[src/rtl/fetch_pkg.sv]
// rtl/fetch_pkg.sv - shared types and constants for the instruction fetch unit
package fetch_pkg;

  localparam int PC_INC     = 4;
  // Buffer entries carry a full 32-bit PC; narrower ADDR_W builds zero-extend into it.
  localparam int ENTRY_PC_W = 32;

  typedef enum logic [2:0] {
    IDLE,
    REQ,
    WAIT,
    HOLD,
    DROP
  } fetch_state_t;

  typedef struct packed {
    logic [ENTRY_PC_W-1:0] pc;
    logic [31:0]           instr;
  } fetch_entry_t;

endpackage

[src/rtl/fetch_fifo.sv]
// rtl/fetch_fifo.sv - prefetch buffer of fetch_entry_t words with push/pop/clear
module fetch_fifo
  import fetch_pkg::*;
#(
  parameter int DEPTH = 2,
  localparam int PTR_W = $clog2(DEPTH),
  localparam int CNT_W = PTR_W + 1
) (
  input  logic               clk_i,
  input  logic               rst_ni,
  input  logic               push_i,
  input  fetch_entry_t       push_data_i,
  input  logic               pop_i,
  input  logic               clear_i,
  output fetch_entry_t       head_o,
  output logic [CNT_W-1:0]   count_o
);

  logic [PTR_W-1:0] wr_q, rd_q;
  logic [CNT_W-1:0] cnt_q;
  fetch_entry_t     mem_q [DEPTH];

  always_ff @(posedge clk_i or negedge rst_ni) begin
    if (!rst_ni) begin
      wr_q  <= '0;
      rd_q  <= '0;
      cnt_q <= '0;
    end else if (clear_i) begin
      wr_q  <= '0;
      rd_q  <= '0;
      cnt_q <= '0;
    end else begin
      if (push_i) wr_q <= wr_q + 1'b1;
      if (pop_i)  rd_q <= rd_q + 1'b1;
      cnt_q <= cnt_q + CNT_W'(push_i) - CNT_W'(pop_i);
    end
  end

  // Storage needs no reset: the head is only consumed while count_o is non-zero.
  always_ff @(posedge clk_i) begin
    if (push_i && !clear_i) mem_q[wr_q] <= push_data_i;
  end

  assign head_o  = mem_q[rd_q];
  assign count_o = cnt_q;

endmodule

[src/rtl/fetch_unit.sv]
// rtl/fetch_unit.sv - PC owner and instruction prefetcher feeding decode
// Optional FETCH_STATS_EN adds fetch_count/flush_count outputs.
module fetch_unit
  import fetch_pkg::*;
#(
  parameter int                ADDR_W    = 32,
  parameter logic [ADDR_W-1:0] RESET_PC  = '0,
  parameter int                BUF_DEPTH = 2
) (
  input  logic              clk,
  input  logic              reset,
  output logic              imem_req,
  output logic [ADDR_W-1:0] imem_addr,
  input  logic              imem_gnt,
  input  logic              imem_rvalid,
  input  logic [31:0]       imem_rdata,
  input  logic              pc_src,
  input  logic [ADDR_W-1:0] branch_target,
  input  logic              dec_ready,
  output logic              instr_valid,
  output logic [31:0]       instruction,
  output logic [ADDR_W-1:0] instr_pc
`ifdef FETCH_STATS_EN
  ,
  output logic [31:0]       fetch_count,
  output logic [15:0]       flush_count
`endif
);

  localparam int CNT_W = $clog2(BUF_DEPTH) + 1;

  fetch_state_t      state_q, state_d;
  logic [ADDR_W-1:0] pc_q, pc_d;
  logic [ADDR_W-1:0] req_pc_q, req_pc_d;
  logic [ADDR_W-1:0] target_aligned;
  logic [CNT_W-1:0]  buf_count, count_after;
  fetch_entry_t      head, push_entry;
  logic              push, pop;

  assign target_aligned = {branch_target[ADDR_W-1:2], 2'b00};

  // A redirect suppresses both sides of the buffer in the same cycle.
  assign push        = (state_q == WAIT) && imem_rvalid && !pc_src;
  assign pop         = instr_valid && dec_ready && !pc_src;
  assign count_after = buf_count + CNT_W'(push) - CNT_W'(pop);

  assign push_entry.pc    = ENTRY_PC_W'(req_pc_q);
  assign push_entry.instr = imem_rdata;

  fetch_fifo #(.DEPTH(BUF_DEPTH)) u_fifo (
    .clk_i       (clk),
    .rst_ni      (reset),
    .push_i      (push),
    .push_data_i (push_entry),
    .pop_i       (pop),
    .clear_i     (pc_src),
    .head_o      (head),
    .count_o     (buf_count)
  );

  always_ff @(posedge clk or negedge reset) begin
    if (!reset) begin
      state_q  <= IDLE;
      pc_q     <= RESET_PC;
      req_pc_q <= '0;
    end else begin
      state_q  <= state_d;
      pc_q     <= pc_d;
      req_pc_q <= req_pc_d;
    end
  end

  always_comb begin
    state_d  = state_q;
    pc_d     = pc_q;
    req_pc_d = req_pc_q;
    case (state_q)
      IDLE: state_d = REQ;
      REQ: begin
        if (imem_gnt) begin
          req_pc_d = pc_q;
          pc_d     = pc_q + ADDR_W'(PC_INC);
          state_d  = WAIT;
        end
      end
      WAIT: begin
        if (imem_rvalid) state_d = (count_after < CNT_W'(BUF_DEPTH)) ? REQ : HOLD;
      end
      HOLD: begin
        if (buf_count < CNT_W'(BUF_DEPTH)) state_d = REQ;
      end
      DROP: begin
        if (imem_rvalid) state_d = REQ;
      end
      default: state_d = IDLE;
    endcase

    // Any request already granted must have its response swallowed in DROP.
    if (pc_src) begin
      pc_d = target_aligned;
      case (state_q)
        REQ:     state_d = imem_gnt ? DROP : REQ;
        WAIT:    state_d = imem_rvalid ? REQ : DROP;
        DROP:    state_d = imem_rvalid ? REQ : DROP;
        default: state_d = REQ;
      endcase
    end
  end

  assign imem_req    = (state_q == REQ);
  assign imem_addr   = pc_q;
  assign instr_valid = (buf_count != '0);
  assign instruction = instr_valid ? head.instr : '0;
  assign instr_pc    = instr_valid ? head.pc[ADDR_W-1:0] : '0;

`ifdef FETCH_STATS_EN
  logic [31:0] fetch_count_q;
  logic [15:0] flush_count_q;

  always_ff @(posedge clk or negedge reset) begin
    if (!reset) begin
      fetch_count_q <= '0;
      flush_count_q <= '0;
    end else begin
      fetch_count_q <= fetch_count_q + 32'(pop);
      flush_count_q <= flush_count_q + 16'(pc_src);
    end
  end

  assign fetch_count = fetch_count_q;
  assign flush_count = flush_count_q;
`endif

endmodule
[config.mk]
export PLATFORM = asap7
export DESIGN_NAME = fetch_unit
export DESIGN_NICKNAME = d
export VERILOG_FILES = /design/src/rtl/fetch_pkg.sv /design/src/rtl/fetch_fifo.sv /design/src/rtl/fetch_unit.sv
export SDC_FILE = /design/constraint.sdc
export NUM_CORES = 1
export LEC_CHECK = 0
export BUFFER_PORTS_ARGS = -buffer_cell BUFx2_ASAP7_75t_R
export CAP_MARGIN = 10
export CORE_MARGIN = 1
export CORE_UTILIZATION = 60
export CORNER = BC
export DETAILED_ROUTE_END_ITERATION = 12
export GPL_TIMING_DRIVEN = 0
export PLACE_DENSITY = 0.85
export REMOVE_ABC_BUFFERS = 1
export SLEW_MARGIN = 20
export SYNTH_ARGS = -nofsm -noshare
export SYNTH_HDL_FRONTEND = slang
export SYNTH_HIERARCHICAL = 1
export SYNTH_MINIMUM_KEEP_SIZE = 0
export SYNTH_SLANG_ARGS = --single-unit
[constraint.sdc]
# times in ps, capacitances in fF
create_clock -name clk -period 410 [get_ports clk]
set_input_delay 61.5 -clock clk [delete_from_list [all_inputs] [get_ports clk]]
set_output_delay 61.5 -clock clk [all_outputs]
set_load 5 [all_outputs]
Yosys cells after proc, flatten, opt, wreduce, memory -nomap -nowiden --
Memory sizes are Yosys's and may differ from the RTL's. Index checks and enable logic that the tools add are counted.
Storage, ports and cells: word-level logic and storage cells 60, memories kept 1, output and inout port bits 98, bits in writable memories 128, register bits after elaboration 71, input port bits 70
Memories:
- u_fifo.mem_q | words 2, bits a word 64, rd ports 1, clocked after Yosys merged registers in 0, wr ports 1, RTL line fetch_fifo.sv:21 | fetch_entry_t mem_q [DEPTH];
Cells by class: muxes and demuxes 22, add/sub/neg operators 5, magnitude comparators 2, reduce and logical (&&, ||, !) cells 16, equality and inequality tests 8
Operator list (number):
- 2-to-1 mux 32 bit | 5
- adder 32 x 3 -> 32 bit, second input constant | 1
- 2-to-1 mux 3 bit | 7
- one-hot mux 3 bit (5 select lines) | 1
- nonzero test 2 bit | 5
- inequality test 3 bit, second input constant | 3
- == test 3 x 2 -> 1 bit, second input constant | 2
- 2-to-1 mux 1 bit | 6
- one-hot mux 3 bit (2 select lines) | 1
- logical AND 1 bit | 5
- < comparator 2 bit, second input constant | 2
- 2-to-1 mux 2 bit | 2
- AND reduction 2 bit | 2
- AND reduction 4 bit | 1
- == test 3 x 1 -> 1 bit, second input constant | 1
- == test 3 bit, second input constant | 1
- zero test 3 bit | 1
- inequality test 3 x 1 -> 1 bit, second input constant | 1
- adder 1 bit, second input constant | 2
- adder 2 x 1 -> 2 bit | 1
- OR reduction 2 bit | 1
- subtractor 2 x 1 -> 2 bit | 1
- zero test 1 bit | 1

Longest topological paths before layout --
Gate-level depths: netlist of the first run.
depth in word-level cells 10, depth in mapped cells 9, depth with buffers taken out 7

Cells and area by module --
The synthesis of the first run kept the hierarchy.
Modules (own cells, without submodules):
- fetch_fifo | cells each 645, area an instance 84.783 um2, sequential area each 38.841 um2, times used 1
- fetch_unit | cells each 473, area an instance 60.332 um2, sequential area each 23.882 um2, times used 1

Worst setup path before layout of the first run --
No wires, ideal clock.
path kind input to register, from in pc_src, to mem u_fifo/mem_q[0][34] in the netlist's numbering, cell stages on the path 9, arrival 243.2 ps, slack 151.8 ps, buffers on the path 5, library setup time 15.0 ps, data required time 395.0 ps, cell sequence BUFx2 INVx1 BUFx2 AND5x1 AND3x1 BUFx6f BUFx12f BUFx6f AO21x2
Between the ends: word-level cells in the longest chain between the ends 5
Ends and longest elaborated chain:
- start: declaration | RTL line fetch_unit.sv:17 | input logic pc_src,
- zero test 1 bit | RTL line fetch_unit.sv:43 | assign push = (state_q == WAIT) && imem_rvalid && !pc_src;
- logical AND 1 bit | RTL line fetch_unit.sv:43
- named net push | RTL line fetch_unit.sv:38 | logic push, pop;
- logical AND 1 bit | RTL line fetch_fifo.sv:41 | if (push_i && !clear_i) mem_q[wr_q] <= push_data_i;
- 2-to-1 mux 1 bit | RTL line fetch_fifo.sv:41
- 2-to-1 mux 1 bit (not written as such) | RTL line fetch_fifo.sv:41
- end: declaration | RTL line fetch_fifo.sv:21
The timed path passes the listed nets, and every way through them passes these cells.

Worst setup path in the final report of the first run --
from in pc_src, to mem u_fifo/mem_q[0][20] in the netlist's numbering
The elaborated chain is that of the path after synthesis.

==> results of run 1 <==
final cells by class:
type                            instances  area [um^2]  share of cell area, %
Multi-Input combinational cell        702         67.6                   40.7
Sequential cell                       195         62.7                   37.8
Timing Repair Buffer                  183         16.6                   10.0
Inverter                              139         6.12                   3.69
Clock buffer                           18         3.48                   2.10
Tap cell                              114         3.32                   2.00
Tie cell                               73         3.19                   1.92
Clock inverter                         14         3.00                   1.81
cells in the final DEF (no fill, tap or decap), types with 2 or more instances in the layout:
cell / count
AND3x1: 6
INVx1: 138
AOI21x1: 2
XNOR2x1: 3
DFFASRHQNx1: 67
AO22x1: 3
INVx3: 3
OR5x1: 8
INVx5: 3
TIELOx1: 6
OA21x2: 99
CKINVDCx6p67: 2
OAI21x1: 5
NOR2x1: 136
DFFHQNx1: 128
OA211x2: 2
AND5x1: 2
XNOR2x2: 21
CKINVDCx5p33: 2
AND2x2: 91
CKINVDCx8: 2
AO21x1: 97
BUFx2: 164
AOI211x1: 2
AND3x4: 2
AND4x1: 2
OR2x2: 6
BUFx10: 20
BUFx16f: 9
NAND2x1: 101
AO21x2: 60
OR4x1: 28
TIEHIx1: 67
OR3x1: 19
BUFx6f: 5
through the flow:
step / power, uW / utilization, % / TNS, ps / hold slack, ps
after floorplan: 2040 / - / -11935 / 44.4
after global placement: 2170 / 64.9 / -33341 / 45.5
after detailed placement: 2160 / 66.5 / -1960 / 45.9
after CTS: 2720 / 69.2 / 0 / 6.99
after global routing: 2800 / 69.6 / 0 / 5.68
final: 2720 / 69.6 / 0 / 7.79
power by group through the flow:
stage | registers, uW | clock network (uW) | logic, uW
floorplan | 1210 | 0 | 828
detailed placement | 1220 | 0 | 935
global placement | 1220 | 0 | 950
global route | 1210 | 609 | 982
CTS | 1200 | 586 | 939
finish | 1200 | 581 | 939
routing by layer:
| layer | share of wire [%] | wire length [um] |
|---|---|---|
| M2 | 39 | 994 |
| M6 | 0 | 0 |
| M3 | 47 | 1220 |
| M4 | 11 | 292 |
| M5 | 2.7 | 70 |
| M7 | 0 | 0 |
registers in the layout, summed over array words and instances, names as in the netlist:
register and cells:
u_fifo/mem_q 128, imem_addr 30, req_pc_q 30, state_q 3
u_fifo/count_o 2, u_fifo/rd_q 1, u_fifo/wr_q 1
timing repair:
action,4_1_cts,5_1_grt
setup buffers,0,0
hold buffers,0,1
endpoints found under the hold margin,0,6
kinds of logic (layout without fill, tap and decap cells):
logic type      Yosys count  after routing  share of synthesized area (%)
xor+xnor                 25             25                           2.79
flops                   195            195                           43.2
simple gates            404            404                           25.0
compound gates          273            273                           18.7
buf+inv                 218            354                           10.2
other cells               3             73                         0.0904
worst reg2reg max path, stage delays in order, from the launching register on:
cell and delay [ps]:
DFFASRHQNx1 65, INVx1 22, AND5x1 47, AND3x4 42
BUFx16f 51, NOR2x1 41, AO21x2 20
how the worst min path moves through the flow:
stage / from / end / slack (ps) / depth (start not counted)
global placement: u_fifo/mem_q[0][49] / u_fifo/mem_q[0][49] / 45 / 2
detailed placement: u_fifo/mem_q[0][49] / u_fifo/mem_q[0][49] / 46 / 2
finish: branch_target[11] / imem_addr[11] / 8 / 2
global route: branch_target[11] / imem_addr[11] / 6 / 2
CTS: branch_target[11] / imem_addr[11] / 7 / 2
floorplan: u_fifo/mem_q[0][49] / u_fifo/mem_q[0][49] / 44 / 2
==> impl_results.md, run 1 <==
* Status: finished clean
* Yosys cell types at 38
* Kind of critical path: in -> reg
* Crit path time final at 400 ps
* WP depth at 7
* Vias in the first global route at 8,717
* Avg WL per Cell at 1.79 um
* Synth warn at 33
* I/O Buffers at 163
* Max_cap viols at 0
* CTS Buffer Depth at 2
* Largest area contributor in the netlist: DFFHQNx1
* Switch share at 32.1%
* Sequential share of power at 44.0%
* Max incr delay on CP at 103 ps
* GRT Max-Usage Layer: M2
* Slew Limit Fails at 0
* Post-route cell area at 166 um^2
* Asr flop ratio synth at 34.4%
* Share of cells above drive strength 1 at 37.8%
* Pre-CTS WS at -29.0 ps
* Crit path from: pc_src
* Crit start category: primary input
* Non-filler instance count after layout at 1,438
* Final setup fails at 0
* Largest net degree at the start of global routing at 68
* Initial Util at 60.8%
* First-pass DRT Iterations at 4
* TritonCTS Buffers at 17
* DR DRC count at 0
* Most frequent cells after synthesis: INVx1, NOR2x1, DFFHQNx1
* GR Util M3 at 19.6%
* P_int at 1840 uW
* Most frequent cell after synthesis: INVx1
* Fin crit share at 97.4%
* Tot GR Track Use at 10.2%
* First-pass GRT wire length at 4110 um
* Share of the synthesized area in the top cell type at 25.7%
* Final global-route overflow total at 0
* CP Cell Sequence: BUFx2 -> INVx1 -> AND5x1 -> AND3x4 -> BUFx16f -> NOR2x1 -> AO21x2
* Gate power share at 34.6%
* I/O Pins at 168
* Sink Count at 195
* Unrepaired setup endpoints after global routing: false
* Worst min-delay path class: in -> reg
* Post-route ant nets at 0
* Worst EP arrival at 451 ps
* Dpl cells at 1,402
* CP max FO at 47
* Die W at 17.6 um
* Die H at 17.6 um
* #FFs+latches synth at 195
* Row count at 57
* LEAKAGE at 0.105 uW
* CP required at 461 ps
* Ant. Diodes at 0
* CP endpoint: u_fifo/mem_q[0][20]
* CTS root buf: BUFx4
* Area growth, synth to finish at 14.5%
* Worst path slowest cell: INVx1
* Layout Nets at 1,381
* Worst Max-Slew Pin Slew at 185 ps
* Routing usage on M2 at 24.5%
* Die area at 308 um^2
* NetSw at 873 uW
* RR Startpoint: state_q[1]
* WL final at 2570 um
* Avg Cell Area, Syn at 0.130 um^2
* Worst Reg-to-Reg Cells at 6
* Placed inst area at 159 um^2
* Via count at 9,546
* CP Capture Type: flip-flop
* Peak VDD IR at 0.00563 V
* Reg2reg end: u_fifo/mem_q[0][20]
* Post-cts resize count at 0
* Final Wtd Congestion at 0.529
* Filler Cell Count at 1,243
* Post-layout worst setup margin at 10.5 ps
* Leading post-synthesis cells by cell area: DFFHQNx1, DFFASRHQNx1, NOR2x1, OA21x2, NAND2x1
* Sequential share of the synthesized area at 43.2%
* Mapped Cells at 1,118
* Final-report hold violation count at 0
* Slew headroom at 42.0%
* M4 Use GR at 3.57%
* Setup slack on the worst flop-to-flop path at 120 ps
* Core ar. at 239 um^2
* Critical path buffer and inverter count at 3
* Clock Latency Late Sink at 65 ps
* F_max at 2500 MHz
* Power Density at 16,400 nW/um^2
* H-Tree Depth at 4
* Clock network power share at 21.4%
* Initial drt markers at 172
* CTS clk-pin slew, worst paths at 16 ps
* Post-synth top flop: DFFHQNx1
* Max Clock Skew at 5.74 ps
* Via density at 6.64
* Syn Std Cell Area at 145 um^2
* CP delay by family, top: buffers and inverters
* DP Wirelength at 1780 um
* TritonCTS clock tree: built
Power figures use the tool's default switching activity.
==> run 2: changes to the inputs <==
- MAX_ROUTING_LAYER: not set -> M5
==> impl_results.md, run 2 (synthesized netlist as in run 1, its figures left out) <==
* Status: finished clean
* LEAKAGE at 0.105 uW (about the same)
* CTS root buf: BUFx4
* Power Density at 16,400 nW/um^2 (about the same)
* Peak VDD IR at 0.00563 V (+0.14%)
* Die area at 308 um^2 (unchanged)
* Gate power share at 34.6% (about the same)
* DP Wirelength at 1780 um (unchanged)
* Most frequent cells in the layout: BUFx2, INVx1, NOR2x1, DFFHQNx1, NAND2x1
* CP required at 462 ps (about the same)
* Commonest non-fill, non-tap cell in the layout: BUFx2
* Worst EP arrival at 456 ps (+6 ps)
* Slew Limit Fails at 0 (unchanged)
* Kind of critical path: in -> reg
* Vias in the first global route at 8,702 (-0.17%)
* CTS clk-pin slew, worst paths at 16 ps (about the same)
* M4 Use GR at 3.25% (-0.32 points)
* Largest net degree at the start of global routing at 68 (unchanged)
* DR DRC count at 0 (unchanged)
* Worst path slowest cell: INVx1
* Slew headroom at 41.6% (-0.41 points)
* Clock network power share at 21.4% (about the same)
* Final global-route overflow total at 0 (unchanged)
* Final Wtd Congestion at 0.574 (+8.4%)
* Min-delay src: branch_target[11]
* Unrepaired setup endpoints after global routing: false
* Placed inst area at 159 um^2 (unchanged)
* Via density at 6.61 (-0.37%)
* Final setup fails at 0 (unchanged)
* I/O Pins at 168 (unchanged)
* Max Clock Skew at 5.88 ps (+0.138 ps)
* Hold depth at 2 (unchanged)
* Core ar. at 239 um^2 (unchanged)
* Initial Util at 60.8% (unchanged)
* GR Util M3 at 19.6% (-0.049 points)
* TritonCTS Buffers at 17 (unchanged)
* CP max FO at 47 (unchanged)
* Setup Buffers After CTS at 0 (unchanged)
* Final-report hold violation count at 0 (unchanged)
* NetSw at 875 uW (+0.28%)
* GRT Max-Usage Layer: M2
* F_max at 2470 MHz (-1.3%)
* Worst Max-Slew Pin Slew at 187 ps (+1.30 ps)
* Crit start category: primary input
* Worst min-delay path class: in -> reg
* Die W at 17.6 um (unchanged)
* Post-route ant nets at 0 (unchanged)
* Routing usage on M2 at 24.7% (+0.22 points)
* TNS Setup at 0 ps (unchanged)
* Row count at 57 (unchanged)
* Avg WL per Cell at 1.79 um (+0.20%)
* Sink Count at 195 (unchanged)
* Max incr delay on CP at 104 ps (about the same)
* Max_cap viols at 0 (unchanged)
* CP delay by family, top: buffers and inverters
* P_int at 1840 uW (about the same)
* Setup slack on the worst flop-to-flop path at 119 ps (about the same)
* Dpl cells at 1,402 (unchanged)
* WP depth at 7 (unchanged)
* Die H at 17.6 um (unchanged)
* TritonCTS clock tree: built
* Ant. Diodes at 0 (unchanged)
* CP Cell Sequence: BUFx2 -> INVx1 -> AND5x1 -> AND3x4 -> BUFx16f -> NOR2x1 -> AO21x2
* Post-route cell area at 166 um^2 (about the same)
* RR Startpoint: state_q[1]
* Reg2reg end: u_fifo/mem_q[0][20]
* Critical path buffer and inverter count at 3 (unchanged)
* Register with the most flip-flops: u_fifo/mem_q
* Worst Reg-to-Reg Cells at 6 (unchanged)
* WL final at 2580 um (+0.27%)
* Switch share at 32.2% (+0.063 points)
* First-pass GRT wire length at 4110 um (+0.12%)
* Via count at 9,517 (-0.30%)
* Sequential share of power at 44.0% (about the same)
* Fin crit share at 98.7% (+1.2 points)
* Post-layout power at 2720 uW (about the same)
* Crit path from: pc_src
* First-pass DRT Iterations at 3 (-1)
* CTS Buffer Depth at 2 (unchanged)
* Final core utilization at 69.7% (about the same)
* Clock Latency Late Sink at 65 ps (about the same)
* Area growth, synth to finish at 14.5% (about the same)
* Tot GR Track Use at 13.2% (+3.1 points)
* Share of cells above drive strength 1 at 37.9% (+0.047 points)
* Crit path time final at 405 ps (+5.09 ps)
* H-Tree Depth at 4 (unchanged)
* I/O Buffers at 163 (unchanged)
* WHS Endpoint: imem_addr[11]
* Initial drt markers at 171 (-0.58%)
* Largest register FFs at 128 (unchanged)
* Layout Nets at 1,382 (+0.072%)
* Non-filler instance count after layout at 1,439 (+0.070%)
* CP Capture Type: flip-flop
[run 2: changes by cell type in the layout (fill, tap and decap cells not counted)]
cell / change
BUFx2: +1
[run 2: routing by layer]
metal	share of wire (%)	wire length [um]
M7	0	0
M4	10	261
M5	3.1	80
M6	0	0
M2	39	1020
M3	47	1220
[run 2: area by class of cell]
| cell class | count | area (um^2) |
|---|---|---|
| clock buffer | 18 | 3.48 |
| inverter | 139 | 6.12 |
| tap | 114 | 3.32 |
| sequential | 195 | 62.7 |
| clock inverter | 14 | 3.00 |
| multi-input combinational | 702 | 67.6 |
| tie | 73 | 3.19 |
| timing repair buffer | 184 | 16.7 |
| fill | 1244 | 72.3 |
[run 2: how the worst max path moves through the flow]
stage and endpoint:
2_1_floorplan u_fifo/mem_q[0][0], 3_3_place_gp u_fifo/mem_q[0][3], 3_5_place_dp u_fifo/mem_q[0][18], 4_1_cts instruction[28]
5_1_grt u_fifo/mem_q[0][8], 6_report u_fifo/mem_q[0][22]
[run 2: power groups by stage]
| stage | Clock [uW] | Sequential (uW) | Combinational (uW) |
|---|---|---|---|
| CTS | 586 | 1200 | 939 |
| global route | 608 | 1210 | 983 |
| finish | 582 | 1200 | 940 |
| detailed placement | 0 | 1220 | 935 |
| floorplan | 0 | 1210 | 828 |
| global placement | 0 | 1220 | 950 |
[run 2: repair_timing]
item | in CTS | in global routing
hold buffers | 0 | 2
endpoints found under the hold margin | 0 | 3
resized for setup | 0 | 0
[run 2: per-stage QoR]
stage,setup slack (ps),hold WS [ps]
floorplan,-128,44.4
global placement,-340,45.5
detailed placement,-29.2,45.9
CTS,40.1,6.93
global route,6.18,5.40
finish,5.37,8.52
==> run 3: changes to the inputs <==
- GPL_TIMING_DRIVEN: 0 -> not set
==> impl_results.md, run 3 (synthesized netlist as in run 1, its figures left out) <==
* Gate power share at 33.3% (-1.3 points)
* Share of cells above drive strength 1 at 37.4% (-0.48 points)
* Worst Max-Slew Pin Slew at 249 ps (+61.8 ps)
* DR DRC count at 0 (unchanged)
* Slew Limit Fails at 0 (unchanged)
* Sequential share of power at 43.4% (-0.6 points)
* First-pass DRT Iterations at 4 (+1)
* Register with the most flip-flops: u_fifo/mem_q
* Largest net degree at the start of global routing at 68 (unchanged)
* CTS root buf: BUFx4
* Unrepaired setup endpoints after global routing: false
* CTS Buffer Depth at 2 (unchanged)
* Switch share at 30.7% (-1.5 points)
* CTS clk-pin slew, worst paths at 15 ps (about the same)
* Avg WL per Cell at 1.81 um (+1.1%)
* P_int at 1910 uW (+3.8%)
* Layout Nets at 1,375 (-0.51%)
* DP Wirelength at 1770 um (-0.89%)
* Die area at 308 um^2 (unchanged)
* M4 routed wirelength at 275 um (+5.4%)
* Max Clock Skew at 5.22 ps (-0.659 ps)
* H-Tree Depth at 4 (unchanged)
* Final-report hold violation count at 0 (unchanged)
* Initial drt markers at 208 (+22%)
* NetSw at 847 uW (-3.2%)
* M3 Wirelength at 1240 um (+1.2%)
* Via density at 6.64 (+0.44%)
* DRT M2 WL at 1000 um (-1.5%)
* TritonCTS clock tree: built
* Post-cts resize count at 0 (unchanged)
* Hold Slack at 8.81 ps (+0.289 ps)
* Die W at 17.6 um (unchanged)
* Clock network power share at 23.2% (+1.8 points)
* Final global-route overflow total at 0 (unchanged)
* Tot GR Track Use at 13.5% (+0.22 points)
* RR Startpoint: state_q[1]
* Post-route ant nets at 0 (unchanged)
* Placed inst area at 156 um^2 (-1.3%)
* Min-delay src: branch_target[11]
* TritonCTS Buffers at 17 (unchanged)
* Crit path from: u_fifo/rd_q
* Clock Latency Late Sink at 64 ps (about the same)
* Sink Count at 195 (unchanged)
* Max_cap viols at 0 (unchanged)
* Filler Cell Count at 1,303 (+4.7%)
* Power Density at 16,900 nW/um^2 (+3.6%)
* Core ar. at 239 um^2 (unchanged)
* First-pass GRT wire length at 4190 um (+1.9%)
* # hold bufs at CTS at 0 (unchanged)
* I/O Buffers at 163 (unchanged)
* Largest register FFs at 128 (unchanged)
* Via count at 9,512 (-0.053%)
* Peak VDD IR at 0.00615 V (+9.2%)
* Final core utilization at 68.3% (-1.4 points)
* Initial Util at 60.8% (unchanged)
* Kind of critical path: reg -> out
* CP Capture Type: primary output
* I/O Pins at 168 (unchanged)
* Area growth, synth to finish at 12.3%
* Worst min-delay path class: in -> reg
* Post-route cell area at 163 um^2 (-2.0%)
* Slew headroom at 22.3% (-19 points)
* Row count at 57 (unchanged)
* Crit path time final at 360 ps (-44.9 ps)
* Post-layout power at 2760 uW (+1.6%)
* Fin crit share at 87.7% (-11 points)
* CP required at 349 ps (-113 ps)
* Crit start category: flip-flop
* Setup Buffers After CTS at 0 (unchanged)
* Final Wtd Congestion at 0.593 (+3.4%)
* Die H at 17.6 um (unchanged)
* LEAKAGE at 0.100 uW (-4.7%)
* Vias in the first global route at 9,104 (+4.6%)
* F_max at 2780 MHz (+12%)
* Worst EP arrival at 298 ps (-158 ps)
* CP max FO at 60 (+28%)
* Status: finished clean
* Final setup fails at 0 (unchanged)
* Ant. Diodes at 0 (unchanged)
* Commonest non-fill, non-tap cell in the layout: BUFx2
* Most frequent cells in the layout: BUFx2, INVx1, NOR2x1, DFFHQNx1, NAND2x1
* WL final at 2600 um (+0.58%)
* TNS Setup at 0 ps (unchanged)
## run 3: final cells by class
type / instances / area [um^2] / share of cell area [%]
Timing Repair Buffer: 177 / 13.5 / 8.26
Inverter: 139 / 6.12 / 3.76
Multi-Input combinational cell: 702 / 67.6 / 41.5
Sequential cell: 195 / 62.7 / 38.5
Clock inverter: 10 / 1.57 / 0.967
Clock buffer: 22 / 4.87 / 2.99
Tap cell: 114 / 3.32 / 2.04
Tie cell: 73 / 3.19 / 1.96
## run 3: power by group through the flow
stage | Sequential [uW] | Clock (uW) | Combinational (uW)
CTS | 1200 | 646 | 922
global placement | 1220 | 0 | 907
global route | 1210 | 666 | 962
floorplan | 1210 | 0 | 828
detailed placement | 1220 | 0 | 918
finish | 1200 | 641 | 921
## run 3: path summary, 6_finish.rpt
| kind | depth (start not counted) | endpoint | slack [ps] |
|---|---|---|---|
| min | 2 | imem_addr[11] | 9 |
| min in group asynchronous | 1 | req_pc_q[6] | 36 |
| max | 5 | instruction[12] | 50 |
| min reg2reg | 2 | u_fifo/mem_q[0][59] | 46 |
| max in group asynchronous | 1 | imem_addr[23] | 311 |
| max reg2reg | 6 | u_fifo/mem_q[0][58] | 110 |
## run 3: worst max-delay path, cell delays in order (launching register included)
cell	delay (ps)
DFFASRHQNx1	87
BUFx6f	41
NAND2x1	25
OA21x2	18
AND2x2	14
BUFx2	20
## run 3: per-stage QoR
step / setup WS [ps] / cells
after floorplan: -128 / 1109
after global placement: 115 / 1400
final: 50.2 / 1432
after CTS: 65.7 / 1432
after global routing: 42.4 / 1432
after detailed placement: 112 / 1400
## run 3: metal layers
| metal | track usage [%] | vias up | part of all wire [%] |
|---|---|---|---|
| M1 | - | 3847 | - |
| M2 | 24.2 | 5046 | 39 |
| M3 | 20.5 | 532 | 48 |
| M4 | 3.50 | 87 | 11 |
| M5 | 2.54 | 0 | 3.2 |
| M6 | - | 0 | 0 |
| M7 | - | - | 0 |
